[src/rtl/avalon_mmio_pkg.sv]
// Register offsets, write FSM states and byte-lane merge shared by the MMIO responder.
package avalon_mmio_pkg;

   localparam int unsigned OFF_LED   = 'h00;
   localparam int unsigned OFF_HEX   = 'h20;
   localparam int unsigned OFF_COUNT = 'h40;
   localparam int unsigned OFF_CMP   = 'h41;
   localparam int unsigned OFF_CTRL  = 'h42;

   typedef enum logic {IDLE, WACK} wr_state_t;

   function automatic logic [31:0] apply_be(input logic [31:0] old_val,
                                            input logic [31:0] new_val,
                                            input logic [3:0]  be);
      logic [31:0] res;
      res = old_val;
      for (int i = 0; i < 4; i++) begin
         if (be[i]) res[8*i +: 8] = new_val[8*i +: 8];
      end
      return res;
   endfunction

endpackage

[src/rtl/read_latency_pipe.sv]
// Fixed-depth valid/data shift register; reset empties it so in-flight reads are dropped.
module read_latency_pipe #(
   parameter int unsigned WIDTH = 32,
   parameter int unsigned DEPTH = 2
) (
   input  logic             clock,
   input  logic             reset_n,
   input  logic             in_valid,
   input  logic [WIDTH-1:0] in_data,
   output logic             out_valid,
   output logic [WIDTH-1:0] out_data
);

   logic [DEPTH-1:0] valid_q;
   logic [WIDTH-1:0] data_q [DEPTH];

   always_ff @(posedge clock or negedge reset_n) begin
      if (!reset_n) begin
         valid_q <= '0;
         for (int i = 0; i < DEPTH; i++) data_q[i] <= '0;
      end else begin
         valid_q[0] <= in_valid;
         data_q[0]  <= in_data;
         for (int i = 1; i < DEPTH; i++) begin
            valid_q[i] <= valid_q[i-1];
            data_q[i]  <= data_q[i-1];
         end
      end
   end

   assign out_valid = valid_q[DEPTH-1];
   assign out_data  = data_q[DEPTH-1];

endmodule

[src/rtl/avalon_mmio_responder.sv]
// Avalon-MM responder: LED/HEX registers and a compare timer driving irq.
// Define AVMM_RESP_TRACE_EN to print committed writes and unmapped reads.
module avalon_mmio_responder
   import avalon_mmio_pkg::*;
#(
   parameter int unsigned           ADDR_WIDTH   = 29,
   parameter logic [ADDR_WIDTH-1:0] BASE_WORD    = 29'h1000000,
   parameter int unsigned           READ_LATENCY = 2
) (
   input  logic                  clock,
   input  logic                  reset_n,
   input  logic [ADDR_WIDTH-1:0] avs_address,
   input  logic [3:0]            avs_byteenable,
   input  logic                  avs_read,
   input  logic                  avs_write,
   input  logic [31:0]           avs_writedata,
   output logic [31:0]           avs_readdata,
   output logic                  avs_readdatavalid,
   output logic                  avs_waitrequest,
   output logic [31:0]           led_out,
   output logic [31:0]           hex_out,
   output logic                  irq
);

   wr_state_t             state;
   logic [31:0]           led_q, hex_q, count_q, count_d, cmp_q, cmp_d, rd_data;
   logic                  ie_q, pend_q, pend_d, pend_clr;
   logic [ADDR_WIDTH-1:0] offset;
   logic                  in_window, wr_commit, rd_accept;
   logic                  hit_led, hit_hex, hit_count, hit_cmp, hit_ctrl;

   assign in_window = (avs_address >= BASE_WORD);
   assign offset    = avs_address - BASE_WORD;
   assign hit_led   = in_window && (offset == ADDR_WIDTH'(OFF_LED));
   assign hit_hex   = in_window && (offset == ADDR_WIDTH'(OFF_HEX));
   assign hit_count = in_window && (offset == ADDR_WIDTH'(OFF_COUNT));
   assign hit_cmp   = in_window && (offset == ADDR_WIDTH'(OFF_CMP));
   assign hit_ctrl  = in_window && (offset == ADDR_WIDTH'(OFF_CTRL));

   // A held write is accepted in WACK; anything else presented in WACK stalls.
   assign avs_waitrequest = (state == IDLE) ? avs_write : !avs_write;
   assign wr_commit       = (state == WACK) && avs_write;
   assign rd_accept       = (state == IDLE) && avs_read && !avs_write;

   always_comb begin
      count_d  = count_q + 32'd1;
      cmp_d    = cmp_q;
      if (wr_commit && hit_count) count_d = apply_be(count_q, avs_writedata, avs_byteenable);
      if (wr_commit && hit_cmp)   cmp_d   = apply_be(cmp_q, avs_writedata, avs_byteenable);
      pend_clr = wr_commit && hit_ctrl && avs_byteenable[0] && avs_writedata[1];
      // Match on next-state values so pend is high in the same cycle COUNT==CMP.
      pend_d   = (count_d == cmp_d) || (pend_q && !pend_clr);
   end

   always_comb begin
      rd_data = '0;
      if (hit_led)   rd_data = led_q;
      if (hit_hex)   rd_data = hex_q;
      if (hit_count) rd_data = count_q;
      if (hit_cmp)   rd_data = cmp_q;
      if (hit_ctrl)  rd_data = {30'd0, pend_q, ie_q};
   end

   always_ff @(posedge clock or negedge reset_n) begin
      if (!reset_n) begin
         state   <= IDLE;
         led_q   <= '0;
         hex_q   <= '0;
         count_q <= '0;
         cmp_q   <= '1;
         ie_q    <= 1'b0;
         pend_q  <= 1'b0;
      end else begin
         count_q <= count_d;
         cmp_q   <= cmp_d;
         pend_q  <= pend_d;
         if (wr_commit && hit_led) led_q <= apply_be(led_q, avs_writedata, avs_byteenable);
         if (wr_commit && hit_hex) hex_q <= apply_be(hex_q, avs_writedata, avs_byteenable);
         if (wr_commit && hit_ctrl && avs_byteenable[0]) ie_q <= avs_writedata[0];
         case (state)
            IDLE:    if (avs_write) state <= WACK;
            WACK:    state <= IDLE;
            default: state <= IDLE;
         endcase
      end
   end

   read_latency_pipe #(
      .WIDTH (32),
      .DEPTH (READ_LATENCY)
   ) u_rd_pipe (
      .clock     (clock),
      .reset_n   (reset_n),
      .in_valid  (rd_accept),
      .in_data   (rd_accept ? rd_data : 32'd0),
      .out_valid (avs_readdatavalid),
      .out_data  (avs_readdata)
   );

   assign led_out = led_q;
   assign hex_out = hex_q;
   assign irq     = ie_q && pend_q;

`ifdef AVMM_RESP_TRACE_EN
   logic rd_mapped;
   assign rd_mapped = hit_led || hit_hex || hit_count || hit_cmp || hit_ctrl;

   always_ff @(posedge clock) begin
      if (reset_n && wr_commit)
         $display("MMIO write, address %h, data %h, be %b", {avs_address, 2'b00},
                  avs_writedata, avs_byteenable);
      if (reset_n && rd_accept && !rd_mapped)
         $display("MMIO unmapped read %h", {avs_address, 2'b00});
   end
`endif

endmodule

[config.mk]
export PLATFORM = asap7
export DESIGN_NAME = avalon_mmio_responder
export DESIGN_NICKNAME = d
export VERILOG_FILES = /design/src/rtl/avalon_mmio_pkg.sv /design/src/rtl/read_latency_pipe.sv /design/src/rtl/avalon_mmio_responder.sv
export SDC_FILE = /design/constraint.sdc
export NUM_CORES = 1
export LEC_CHECK = 0
export BUFFER_PORTS_ARGS = -buffer_cell BUFx2_ASAP7_75t_R
export CAP_MARGIN = 0
export CORE_AREA = 0.5 0.5 18.3 20.3
export CORNER = TC
export CTS_BUF_LIST = BUFx8_ASAP7_75t_R
export DETAILED_ROUTE_END_ITERATION = 10
export DIE_AREA = 0 0 18.8 20.8
export PLACE_DENSITY = 0.63
export SLEW_MARGIN = 15
export SYNTH_ARGS = -nofsm -noshare
export SYNTH_HDL_FRONTEND = slang
export SYNTH_SLANG_ARGS = --single-unit
[constraint.sdc]
# times in ps, capacitances in fF
create_clock -name clock -period 600 [get_ports clock]
set_clock_uncertainty 15 [all_clocks]
set_input_delay 90 -clock clock [delete_from_list [all_inputs] [get_ports clock]]
set_output_delay 90 -clock clock [all_outputs]
set_load 5 [all_outputs]
# After elaboration in Yosys (flattened, before gate mapping)
# Cells that the tools add are included.
[word_totals]
reg_bits = 197
in_bits = 69
output_inout_bits = 99
elab_cells = 73
[classes]
n_addsub = 2
n_lt_le_gt_ge = 1
n_eq_ne = 5
n_mux = 19
bitwise = 1
reduce_logical = 29
[ops]
columns = ["cell", "count"]
rows = [
  ["$mux W32", 8],
  ["$eq A29 B7 Y1 const B", 3],
  ["$mux W8", 8],
  ["$add A32 B1 Y32 const B", 1],
  ["$eq A32 B32 Y1", 1],
  ["$eq A29 B6 Y1 const B", 1],
  ["$ge A29 B25 Y1 const B", 1],
  ["$logic_not A29 Y1", 1],
  ["$sub A29 B25 Y29 const B", 1],
  ["$logic_and A1 B1 Y1", 17],
  ["$reduce_and A2 Y1", 8],
  ["$logic_not A1 Y1", 2],
  ["$mux W1", 2],
  ["$pmux W1 S2", 1],
  ["$logic_or A1 B1 Y1", 1],
  ["$not A1 Y1", 1],
]

# Depth between registers and ports, before layout
# Gate-level depths: netlist of the first run.
[logic_depth]
depth_word = 9
ltp_mapped = 14
ltp_nobuf = 10

# Cells and area by module
# From an unflattened synthesis of the first run, not the netlist that was laid out.
[unflattened]
cells_unflattened = 1061
hier_area_um2 = 154.883
[modules_own_cells]
columns = ["mod", "instances", "cells_each", "area_each_um2", "seq_area_each_um2"]
rows = [
  ["avalon_mmio_responder", 1, 896, 122.676, 49.659],
  ["read_latency_pipe", 1, 165, 32.207, 25.019],
]

# Least setup slack after synthesis of the first run
# OpenSTA, ideal clock, no wires.
[synth_path]
path_type = "in2reg"
start = "in avs_address[9]"
end = "reg pend_q"
setup_ps = 18.7
arrival_ps = 493.6
t_required_ps = 566.3
path_slack_ps = 72.7
path_stages = 12
path_buffers = 2
path_cell_list = "OR4x1 -> OR5x1 -> OR2x2 -> BUFx6f -> OR4x1 -> OA211x2 -> BUFx2 -> XNOR2x2 -> AND4x1 -> AND5x1 -> AND5x1 -> AO21x2"
[synth_via]
word_cells_on_any_way = 19
cone_classes = "add/sub: 1; order compare: 1; eq/ne: 4; mux: 2; reduce/logical: 11"
[synth_lines]
columns = ["element", "line", "rtl"]
rows = [
  ["start: declaration", "avalon_mmio_responder.sv:12", "input logic [ADDR_WIDTH-1:0] avs_address,"],
  ["$sub A29 B25 Y29", "avalon_mmio_responder.sv:33", "assign offset = avs_address - BASE_WORD;"],
  ["$eq A29 B7 Y1", "avalon_mmio_responder.sv:36", "assign hit_count = in_window && (offset == ADDR_WIDTH'(OFF_COUNT));"],
  ["$logic_and A1 B1 Y1 *", "avalon_mmio_responder.sv:36", ""],
  ["$logic_and A1 B1 Y1 *", "avalon_mmio_responder.sv:48", "if (wr_commit && hit_count) count_d = apply_be(count_q, avs_writedata, avs_byteenable);"],
  ["$mux W32 *", "avalon_mmio_responder.sv:48", ""],
  ["named net count_d[4]", "avalon_mmio_responder.sv:26", "logic [31:0] led_q, hex_q, count_q, count_d, cmp_q, cmp_d, rd_data;"],
  ["$eq A32 B32 Y1 *", "avalon_mmio_responder.sv:52", "pend_d = (count_d == cmp_d) || (pend_q && !pend_clr);"],
  ["$logic_or A1 B1 Y1 *", "avalon_mmio_responder.sv:52", ""],
  ["named net pend_d", "avalon_mmio_responder.sv:27", "logic ie_q, pend_q, pend_d, pend_clr;"],
  ["end signal: assignment", "avalon_mmio_responder.sv:76", "pend_q <= pend_d;"],
  ["end: declaration", "avalon_mmio_responder.sv:27", ""],
]
# The timed path passes the listed nets; every way through them passes the cells marked *.
# A chain may end at the register's enable or synchronous reset.

# Worst setup path after layout of the first run
[layout_path]
start = "reg count_q[1]"
end = "reg pend_q"
[layout_via]
elab_chain_cells = 4
word_cells_on_any_way = 5
cone_classes = "add/sub: 1; eq/ne: 1; mux: 2; reduce/logical: 1"
[layout_lines]
columns = ["element", "line", "rtl"]
rows = [
  ["start: declaration", "avalon_mmio_responder.sv:26", ""],
  ["start signal: assignment", "avalon_mmio_responder.sv:74", "count_q <= count_d;"],
  ["$add A32 B1 Y32", "avalon_mmio_responder.sv:46", "count_d = count_q + 32'd1;"],
  ["$mux W32", "avalon_mmio_responder.sv:48", ""],
  ["named net count_d[9]", "avalon_mmio_responder.sv:26", ""],
  ["$eq A32 B32 Y1", "avalon_mmio_responder.sv:52", ""],
  ["$logic_or A1 B1 Y1", "avalon_mmio_responder.sv:52", ""],
  ["named net pend_d", "avalon_mmio_responder.sv:27", ""],
]
# The timed path passes the listed nets, and every way through them passes these cells.

==> results of run 1 <==
[worst paths after layout]
path | start | to | slack [ps] | cells past startpoint
max | count_q[1] | pend_q | 83 | 10
min | reset_n | u_rd_pipe.out_data[31] | 3 | 1
max reg2reg | count_q[1] | pend_q | 83 | 10
min reg2reg | u_rd_pipe.data_q[43] | u_rd_pipe.out_data[11] | 28 | 1
max in group asynchronous | reset_n | cmp_q[16] | 382 | 2
min in group clock | u_rd_pipe.data_q[43] | u_rd_pipe.out_data[11] | 28 | 1
[worst register-to-register path, stage delays in order, from the launching register on]
cell,delay (ps)
DFFASRHQNx1,81
OR5x1,86
OR3x1,55
OR3x1,39
AO22x1,31
AND3x4,30
XNOR2x2,29
AND4x1,32
AND5x1,40
AND5x1,42
AO21x2,22
[state kept, by name, summed over array words and instances (netlist names)]
signal and cells:
cmp_q 32, count_q 32, hex_out 32, ie_q 1, led_out 32, pend_q 1
state 1, u_rd_pipe.data_q 32, u_rd_pipe.out_data 32, u_rd_pipe.valid_q 2
[cells by family (layout without fill, tap and decap cells)]
kind of cell / Yosys count / count (layout) / share of synthesized area (%)
xor gates and xnor gates: 36 / 36 / 3.739
AOI/OAI and AO/OA: 295 / 295 / 20.67
other: 1 / 197 / 0.02826
buffers and inverters: 287 / 401 / 10.59
DFF: 197 / 197 / 48.24
and+or+nand+nor: 279 / 279 / 16.73
[where the power goes]
part	internal (mW)	leakage, nW	switching (mW)
clock network	0.122	6.29	0.154
registers	0.240	31.0	0.000348
logic	0.0135	108	0.0350
[per-stage QoR]
stage / hold WS [ps] / cell area (um2) / std cells / worst slack [ps] / util, %
2_1_floorplan: 31.63 / 163.4 / 1291 / 72.70 / -
3_3_place_gp: 31.66 / 173.4 / 1519 / 44.93 / 49.66
3_5_place_dp: 31.91 / 173.4 / 1519 / 41.33 / 49.66
4_1_cts: 1.714 / 178.9 / 1551 / 85.59 / 51.24
5_1_grt: 0.5247 / 178.9 / 1551 / 71.20 / 51.24
6_report: 2.969 / 178.9 / 1551 / 82.54 / 51.24
[metal layers]
layer  vias to the layer above  GRT usage, %  share of wire, %  wire [um]
M1                        4027             -                 -          -
M2                        6406         27.01                39       1371
M3                         707         22.48                50       1754
M4                         106         1.940               8.2        288
M5                           5         2.762               2.5         86
M6                           0             0              0.26          9
M7                           -             0                 0          0
[cell type report]
cell class              instances  area [um2]  share of cell area [%]
flip-flops and latches        197       74.68                   41.75
multi-input cells             610       63.69                   35.60
repair buffers                188       14.20                   7.939
tie cells                     197       8.617                   4.817
inverters                     181       7.917                   4.426
well taps                     146       4.257                   2.380
clock buffers                  19       3.324                   1.858
clock inverters                13       2.202                   1.231
[cell usage in the layout (no fill, tap or decap), drive strengths merged]
| master | count |
|---|---|
| OA21 | 105 |
| AND2 | 39 |
| AO21 | 105 |
| OR3 | 34 |
| TIEHI | 197 |
| OAI21 | 10 |
| AO22 | 5 |
| OR4 | 27 |
| NOR2 | 48 |
| CKINVDC | 4 |
| BUF | 207 |
| XOR2 | 1 |
| AND3 | 26 |
| AND4 | 16 |
| OAI22 | 1 |
| OA33 | 2 |
| OA211 | 11 |
| XNOR2 | 35 |
| DFFASRHQN | 197 |
| INV | 190 |
| AO32 | 9 |
| NAND2 | 61 |
| NOR3 | 3 |
| AO221 | 8 |
| OA222 | 30 |
| AOI21 | 9 |
| OR5 | 8 |
| AND5 | 3 |
| OR2 | 14 |
==> qor.yml, run 1 <==
status:
  status: "finished, final reports clean"
route:
  wire_per_inst_um: 2.263
  drt_iter0_drc: 284
  routed_wl_mm: 3.510
  drt-vias-per-instance: 7.254
  num_vias: 11250
  drtPass1Iterations: 5
  ant_nets: 0
  drc: 0
flow_run:
  max_cap_viol_count: 0
logic_synthesis:
  synth.ff_latch_count: 197
  seq_area_frac_synth_pct: 48.24
  ys_async_sr_fraction_pct: 100.0
  syn_area_per_cell_um2: 0.1414
  synth_top_area_cell: "DFFASRHQNx1"
  synth_top_area_share_pct: 48.24
  yosysMostFrequentCell: "DFFASRHQNx1"
  synth_flop_cell: "DFFASRHQNx1"
  synth_cell_types: 39
  yosysWarnings: 1
  netlist_top_cells_area: "DFFASRHQNx1 48%, OA21x2 6.9%, AO21x1 5.8%, INVx1 5.1%, BUFx2 4.2%"
  syn_inst: 1095
  netlist_top_cells_count: "197 x DFFASRHQNx1, 181 x INVx1, 105 x OA21x2, 103 x AO21x1, 89 x BUFx2"
  synth.cell_area_um2: 154.8
power:
  power_leakage_nw: 145.0
  powerDensity_mw_per_mm2: 3152
  ir_drop_uv: 1384
  power_uw: 563.9
worst_setup_path:
  crit_fanout: 10
  required_ps: 636
  startpoint_type: "flop"
  critPathTopFamily: "simple AND/OR/NAND/NOR gates"
  cp_num_buf_inv: 0
  crit_slowest_cell: "OR5x1"
  critPathKind: "reg2reg"
  cpPeakStageDelay_ps: 86
  end_kind: "flop"
  crit_arrival_ps: 553
  worstPathCellList: "OR5x1 -> OR3x1 -> OR3x1 -> AO22x1 -> AND3x4 -> XNOR2x2 -> AND4x1 -> AND5x1 -> AND5x1 -> AO21x2"
place:
  routabilityCongestion: 0.5690
  dp.final_hpwl_mm: 2.588
  port_buffers: 167
sta:
  min_period_ps: 517.5
  period_share_pct: 86.24
  max_freq_ghz: 1.933
  hold_violations: 0
  worst_pin_slew_ps: 208.8
  slew_violations: 0
  slew-limit-headroom_pct: 34.74
  fin_tns_setup_ps: 0
  setup_viol: 0
  rsz0062_at_grt: "no"
cells_and_area:
  antenna_cells: 0
  area_delta_synth_final_pct: 15.56
  nFillCells: 1930
  final_nets: 1461
  drive_gt1_share_pct: 32.88
global_routing:
  grt_max_degree: 112
  grt_pass1_vias: 9954
  overflow: 0
  grt_use_total_pct: 11.04
  grt_pass1_wl_mm: 5.374
cts:
  root_buffer: "BUFx8"
  cts_buffers: 17
  cts_hold_buf: 0
  cts_max_level: 4
  clk_latency_ps: 68
  cts_tree: "built"
  ctsResizeCount: 0
  clock_sinks: 197
  cts_setup_buffers: 0
  clockBufferDepth: 2
  clkSlewWorstSetupHoldPaths_ps: 21
floorplan:
  initial_utilization_pct: 44.34
  die_h_um: 20.80
  die_area_um2: 391.0
  dieWidth_um: 18.80
  io_pins: 168
  core_area_um2: 349.1
  num_rows: 73
min_path:
  hp-class: "in2async"
(Power assumes the default switching activity.)
==> inputs of run 2 (changes only) <==
==> constraint.sdc (replaced) <==
# times in ps, capacitances in fF
create_clock -name clock -period 540 [get_ports clock]
set_clock_uncertainty 15 [all_clocks]
set_input_delay 81 -clock clock [delete_from_list [all_inputs] [get_ports clock]]
set_output_delay 81 -clock clock [all_outputs]
set_load 5 [all_outputs]
==> run 2 against run 1 <==
  * Final area is 0.64% higher
  * Largest cell class unchanged
  * Final cell count up 0.90%
  * Power up 10%
  * Combinational power rose by 13%
  * First-iteration DRC count is 28% higher
  * Sequential share of layout area fell by 0.27 points
  * Clock-buffer cell count down 1
==> qor.yml, run 2 (synthesized netlist as in run 1, its figures left out) <==
status:
  status: "finished, final reports clean"
floorplan:
  initial_utilization_pct: 44.34
  die_h_um: 20.80
  core_area_um2: 349.1
  dieWidth_um: 18.80
  io_pins: 168
  num_rows: 73
  die_area_um2: 391.0
power:
  powerDensity_mw_per_mm2: 3447
  power_uw: 620.5
  power_leakage_nw: 148.0
  ir_drop_uv: 1556
worst_setup_path:
  critical_path_depth: 10
  end_kind: "flop"
  required_ps: 575
  r2r-end: "pend_q"
  crit_slowest_cell: "DFFASRHQNx1"
  rr_worst_depth: 10
  startpoint_type: "flop"
  crit_fanout: 5
  cpPeakStageDelay_ps: 80
  rrSetupSlack_ps: 34
  r2r-start: "count_q[2]"
  cp_num_buf_inv: 0
  worstPathCellList: "OR5x1 -> OR3x1 -> OR3x1 -> AO22x1 -> AND3x4 -> XNOR2x2 -> AND4x1 -> AND5x1 -> AND5x1 -> AO21x2"
  critPathKind: "reg2reg"
  critPathTopFamily: "simple AND/OR/NAND/NOR gates"
  crit_arrival_ps: 541
route:
  drtPass1Iterations: 4
  num_vias: 11190
  drt-vias-per-instance: 7.149
  wire_per_inst_um: 2.250
  drc: 0
  drt_iter0_drc: 364
  ant_nets: 0
  routed_wl_mm: 3.521
global_routing:
  grt_use_total_pct: 11.02
  overflow: 0
  grt_pass1_wl_mm: 5.336
  grt_pass1_vias: 9967
  grt_max_degree: 110
cells_and_area:
  finish.utilization_pct: 51.57
  multi_input_comb_area_um2: 63.69
  final_nets: 1475
  final_cell_mix: "197 x DFFASRHQNx1, 197 x TIEHIx1, 181 x INVx1"
  regArea_um2: 74.68
  final_area_um2: 180.0
  antenna_cells: 0
  nFillCells: 1921
  fin_cells: 1565
  drive_gt1_share_pct: 33.62
  area_delta_synth_final_pct: 16.30
sta:
  period_share_pct: 93.69
  fin_tns_setup_ps: 0
  rsz0062_at_grt: "no"
  setup_viol: 0
  slew-limit-headroom_pct: 9.265
  slew_violations: 0
  min_period_ps: 505.9
  worst_slack_ps: 34.07
  max_freq_ghz: 1.977
  hold_ws_ps: 6.538
  hold_violations: 0
  worst_pin_slew_ps: 290.4
cts:
  cts_tree: "built"
  cts_buffers: 17
  ctsResizeCount: 0
  cts_max_level: 4
  root_buffer: "BUFx8"
  clock_sinks: 197
  clkSlewWorstSetupHoldPaths_ps: 21
  clk_latency_ps: 67
  clockBufferDepth: 2
place:
  routabilityCongestion: 0.5796
  post-place-ws_ps: 6.858
  post_dp_cell_area_um2: 174.7
  dp.final_hpwl_mm: 2.601
  port_buffers: 167
  post-place-cells: 1532
flow_run:
  max_cap_viol_count: 0
min_path:
  hp-class: "in2async"
-- run 2: area by class of cell --
cell class / count / area share (%)
flip-flops and latches: 197 / 41.48
multi-input cells: 610 / 35.37
repair buffers: 202 / 8.690
tie cells: 197 / 4.786
inverters: 181 / 4.397
well taps: 146 / 2.365
clock buffers: 18 / 1.749
clock inverters: 14 / 1.158
-- run 2: worst register-to-register path: stages (launching register included) --
cell and delay [ps]:
DFFASRHQNx1 80, OR5x1 71, OR3x1 53, OR3x1 40
AO22x1 34, AND3x4 31, XNOR2x2 29, AND4x1 32
AND5x1 39, AND5x1 43, AO21x2 22
-- run 2: repair_timing --
item,CTS,global route
setup buffers,0,0
hold buffers,1,0
hold endpoints to repair,36,0
-- run 2: worst max-delay path by stage --
stage	slack, ps	endpoint	startpoint
final	34	pend_q	count_q[2]
after floorplan	22	pend_q	avs_address[9]
after global placement	13	pend_q	avs_address[9]
after detailed placement	7	pend_q	avs_address[9]
after CTS	39	pend_q	count_q[2]
after global routing	28	pend_q	count_q[2]
-- run 2: layer usage --
metal / part of all wire [%] / up-vias / routed length [um] / global-route usage (%)
M1: - / 4056 / - / -
M2: 38 / 6325 / 1345 / 26.82
M3: 51 / 704 / 1791 / 22.53
M4: 8.6 / 103 / 303 / 2.012
M5: 2.3 / 0 / 81 / 2.689
M6: 0 / 0 / 0 / 0
M7: 0 / - / 0 / 0
-- run 2: power breakdown --
group | internal (mW) | switching (mW) | leakage (nW)
clock network | 0.129 | 0.169 | 6.10
logic | 0.0158 | 0.0390 | 111
registers | 0.267 | 0.000385 | 31.0
==> inputs of run 3 (changes only) <==
--- a/config.mk
+++ b/config.mk
@@ -13,6 +13,7 @@
 export DETAILED_ROUTE_END_ITERATION = 10
 export DIE_AREA = 0 0 18.8 20.8
 export PLACE_DENSITY = 0.63
+export SETUP_SLACK_MARGIN = 50.0
 export SLEW_MARGIN = 15
 export SYNTH_ARGS = -nofsm -noshare
 export SYNTH_HDL_FRONTEND = slang
==> constraint.sdc (replaced) <==
# times in ps, capacitances in fF
create_clock -name clock -period 640 [get_ports clock]
set_clock_uncertainty 15 [all_clocks]
set_input_delay 96 -clock clock [delete_from_list [all_inputs] [get_ports clock]]
set_output_delay 96 -clock clock [all_outputs]
set_load 5 [all_outputs]
==> run 3 against run 2 <==
  * Critical path depth stayed put
  * Combinational power is 15% lower
  * Sequential power is 16% lower
  * Register-to-register slack better by 74 ps
  * Final area is 0.96% lower
  * Power is 17% lower
  * Maximum frequency is 4.9% lower
  * Wire length is 1.5% lower
  * Die area stayed put
  * Non-clock buffer count is 20 lower
  * Largest cell class unchanged
==> qor.yml, run 3 (synthesized netlist as in run 1, its figures left out) <==
cells_and_area:
  regArea_um2: 74.68
  area_delta_synth_final_pct: 15.18
  nFillCells: 1923
  final_cell_mix: "197 x DFFASRHQNx1, 197 x TIEHIx1, 184 x INVx1"
  final_nets: 1455
  finish.utilization_pct: 51.07
  drive_gt1_share_pct: 32.45
  multi_input_comb_area_um2: 63.69
  antenna_cells: 0
sta:
  min_period_ps: 532.2
  slew_violations: 0
  max_freq_ghz: 1.879
  worst_pin_slew_ps: 190.9
  worst_slack_ps: 107.8
  period_share_pct: 83.15
  slew-limit-headroom_pct: 40.35
  setup_viol: 0
  fin_tns_setup_ps: 0
  hold_violations: 0
  rsz0062_at_grt: "no"
  hold_ws_ps: 28.04
power:
  power_leakage_nw: 144.4
  ir_drop_uv: 1393
  powerDensity_mw_per_mm2: 2874
route:
  drc: 0
  drtPass1Iterations: 4
  routed_wl_mm: 3.468
  wire_per_inst_um: 2.245
  drt_iter0_drc: 231
  num_vias: 11080
  ant_nets: 0
  drt-vias-per-instance: 7.170
cts:
  cts_setup_buffers: 0
  clkSlewWorstSetupHoldPaths_ps: 22
  root_buffer: "BUFx8"
  cts_buffers: 17
  ctsResizeCount: 0
  cts_max_level: 4
  cts_tree: "built"
  cts_hold_buf: 0
  clockBufferDepth: 2
  clk_latency_ps: 69
  clock_sinks: 197
worst_setup_path:
  required_ps: 674
  r2r-start: "count_q[0]"
  crit_slowest_cell: "DFFASRHQNx1"
  cpPeakStageDelay_ps: 91
  crit_arrival_ps: 566
  critPathKind: "reg2reg"
  r2r-end: "pend_q"
  critPathTopFamily: "simple AND/OR/NAND/NOR gates"
  startpoint_type: "flop"
  crit_fanout: 10
  end_kind: "flop"
  worstPathCellList: "OR5x1 -> OR3x1 -> OR3x1 -> OR3x1 -> NOR2x1 -> NOR3x1 -> XNOR2x2 -> AND5x1 -> AND5x1 -> AO21x2"
  rr_worst_depth: 10
  crit_top_cell: "OR3x1"
  cp_num_buf_inv: 0
  rrSetupSlack_ps: 108
flow_run:
  max_cap_viol_count: 0
global_routing:
  grt_pass1_vias: 9899
  grt_use_total_pct: 10.87
  overflow: 0
  grt_max_degree: 141
  grt_pass1_wl_mm: 5.304
floorplan:
  die_h_um: 20.80
  initial_utilization_pct: 44.34
  core_area_um2: 349.1
  num_rows: 73
  io_pins: 168
  die_area_um2: 391.0
  dieWidth_um: 18.80
min_path:
  hold_end: "u_rd_pipe.out_data[0]"
  hold_depth: 1
  hp-class: "reg2reg"
  min_from: "u_rd_pipe.data_q[32]"
place:
  routabilityCongestion: 0.5841
  port_buffers: 167
  dp.final_hpwl_mm: 2.520
  post-place-ws_ps: 70.00
status:
  status: "finished, final reports clean"
[run 3: cell count changes in the layout (fill, tap and decap cells not counted), moves of 2 or more]
cell | previous run | this run
BUFx24 | 0 | 2
INVx3 | 3 | 0
INVx1 | 181 | 184
BUFx6f | 5 | 2
CKINVDCx6p67 | 2 | 0
BUFx3 | 29 | 11
[run 3: routing by layer]
metal	share of wire [%]	vias to the layer above	wire length, um	track usage [%]
M1	-	4016	-	-
M6	0	0	0	0
M3	50	695	1739	22.01
M7	0	-	0	0
M5	2.2	2	78	2.357
M2	39	6252	1359	26.90
M4	8.4	112	291	2.104
[run 3: power breakdown]
part | internal [mW] | switching (mW) | total (mW)
sequential | 0.225 | 0.000329 | 0.225
clock | 0.102 | 0.138 | 0.240
combinational | 0.0141 | 0.0326 | 0.0468
total | 0.341 | 0.171 | 0.512
[run 3: stage by stage]
stage          instance area (um2)  power [mW]  std cells
2_1_floorplan                163.4      0.2559       1291
4_1_cts                      177.4      0.5131       1543
6_report                     178.3      0.5124       1545
3_5_place_dp                 172.7      0.2775       1511
3_3_place_gp                 172.7      0.2772       1511
5_1_grt                      178.3      0.5280       1545
[run 3: how the worst max path moves through the flow]
| stage | cells after the start | start | slack [ps] | end |
|---|---|---|---|---|
| 6_report | 10 | count_q[0] | 108 | pend_q |
| 5_1_grt | 10 | count_q[0] | 99 | pend_q |
| 4_1_cts | 10 | count_q[0] | 114 | pend_q |
| 3_5_place_dp | 11 | avs_address[9] | 70 | pend_q |
| 3_3_place_gp | 11 | avs_address[9] | 79 | pend_q |
| 2_1_floorplan | 12 | avs_address[9] | 107 | pend_q |
[run 3: worst reg2reg max path, stage by stage, from the launching register on]
cell         delay [ps]
DFFASRHQNx1          91
OR5x1                84
OR3x1                66
OR3x1                47
OR3x1                40
NOR2x1               22
NOR3x1               20
XNOR2x2              33
AND5x1               36
AND5x1               37
AO21x2               22
[run 3: final cells by class]
cell class / count / area share (%)
clock buffer: 17 / 1.668
clock inverter: 15 / 0.9731
inverter: 181 / 4.440
multi-input combinational: 610 / 35.72
sequential: 197 / 41.88
tap: 146 / 2.388
tie: 197 / 4.833
timing repair buffer: 182 / 8.096
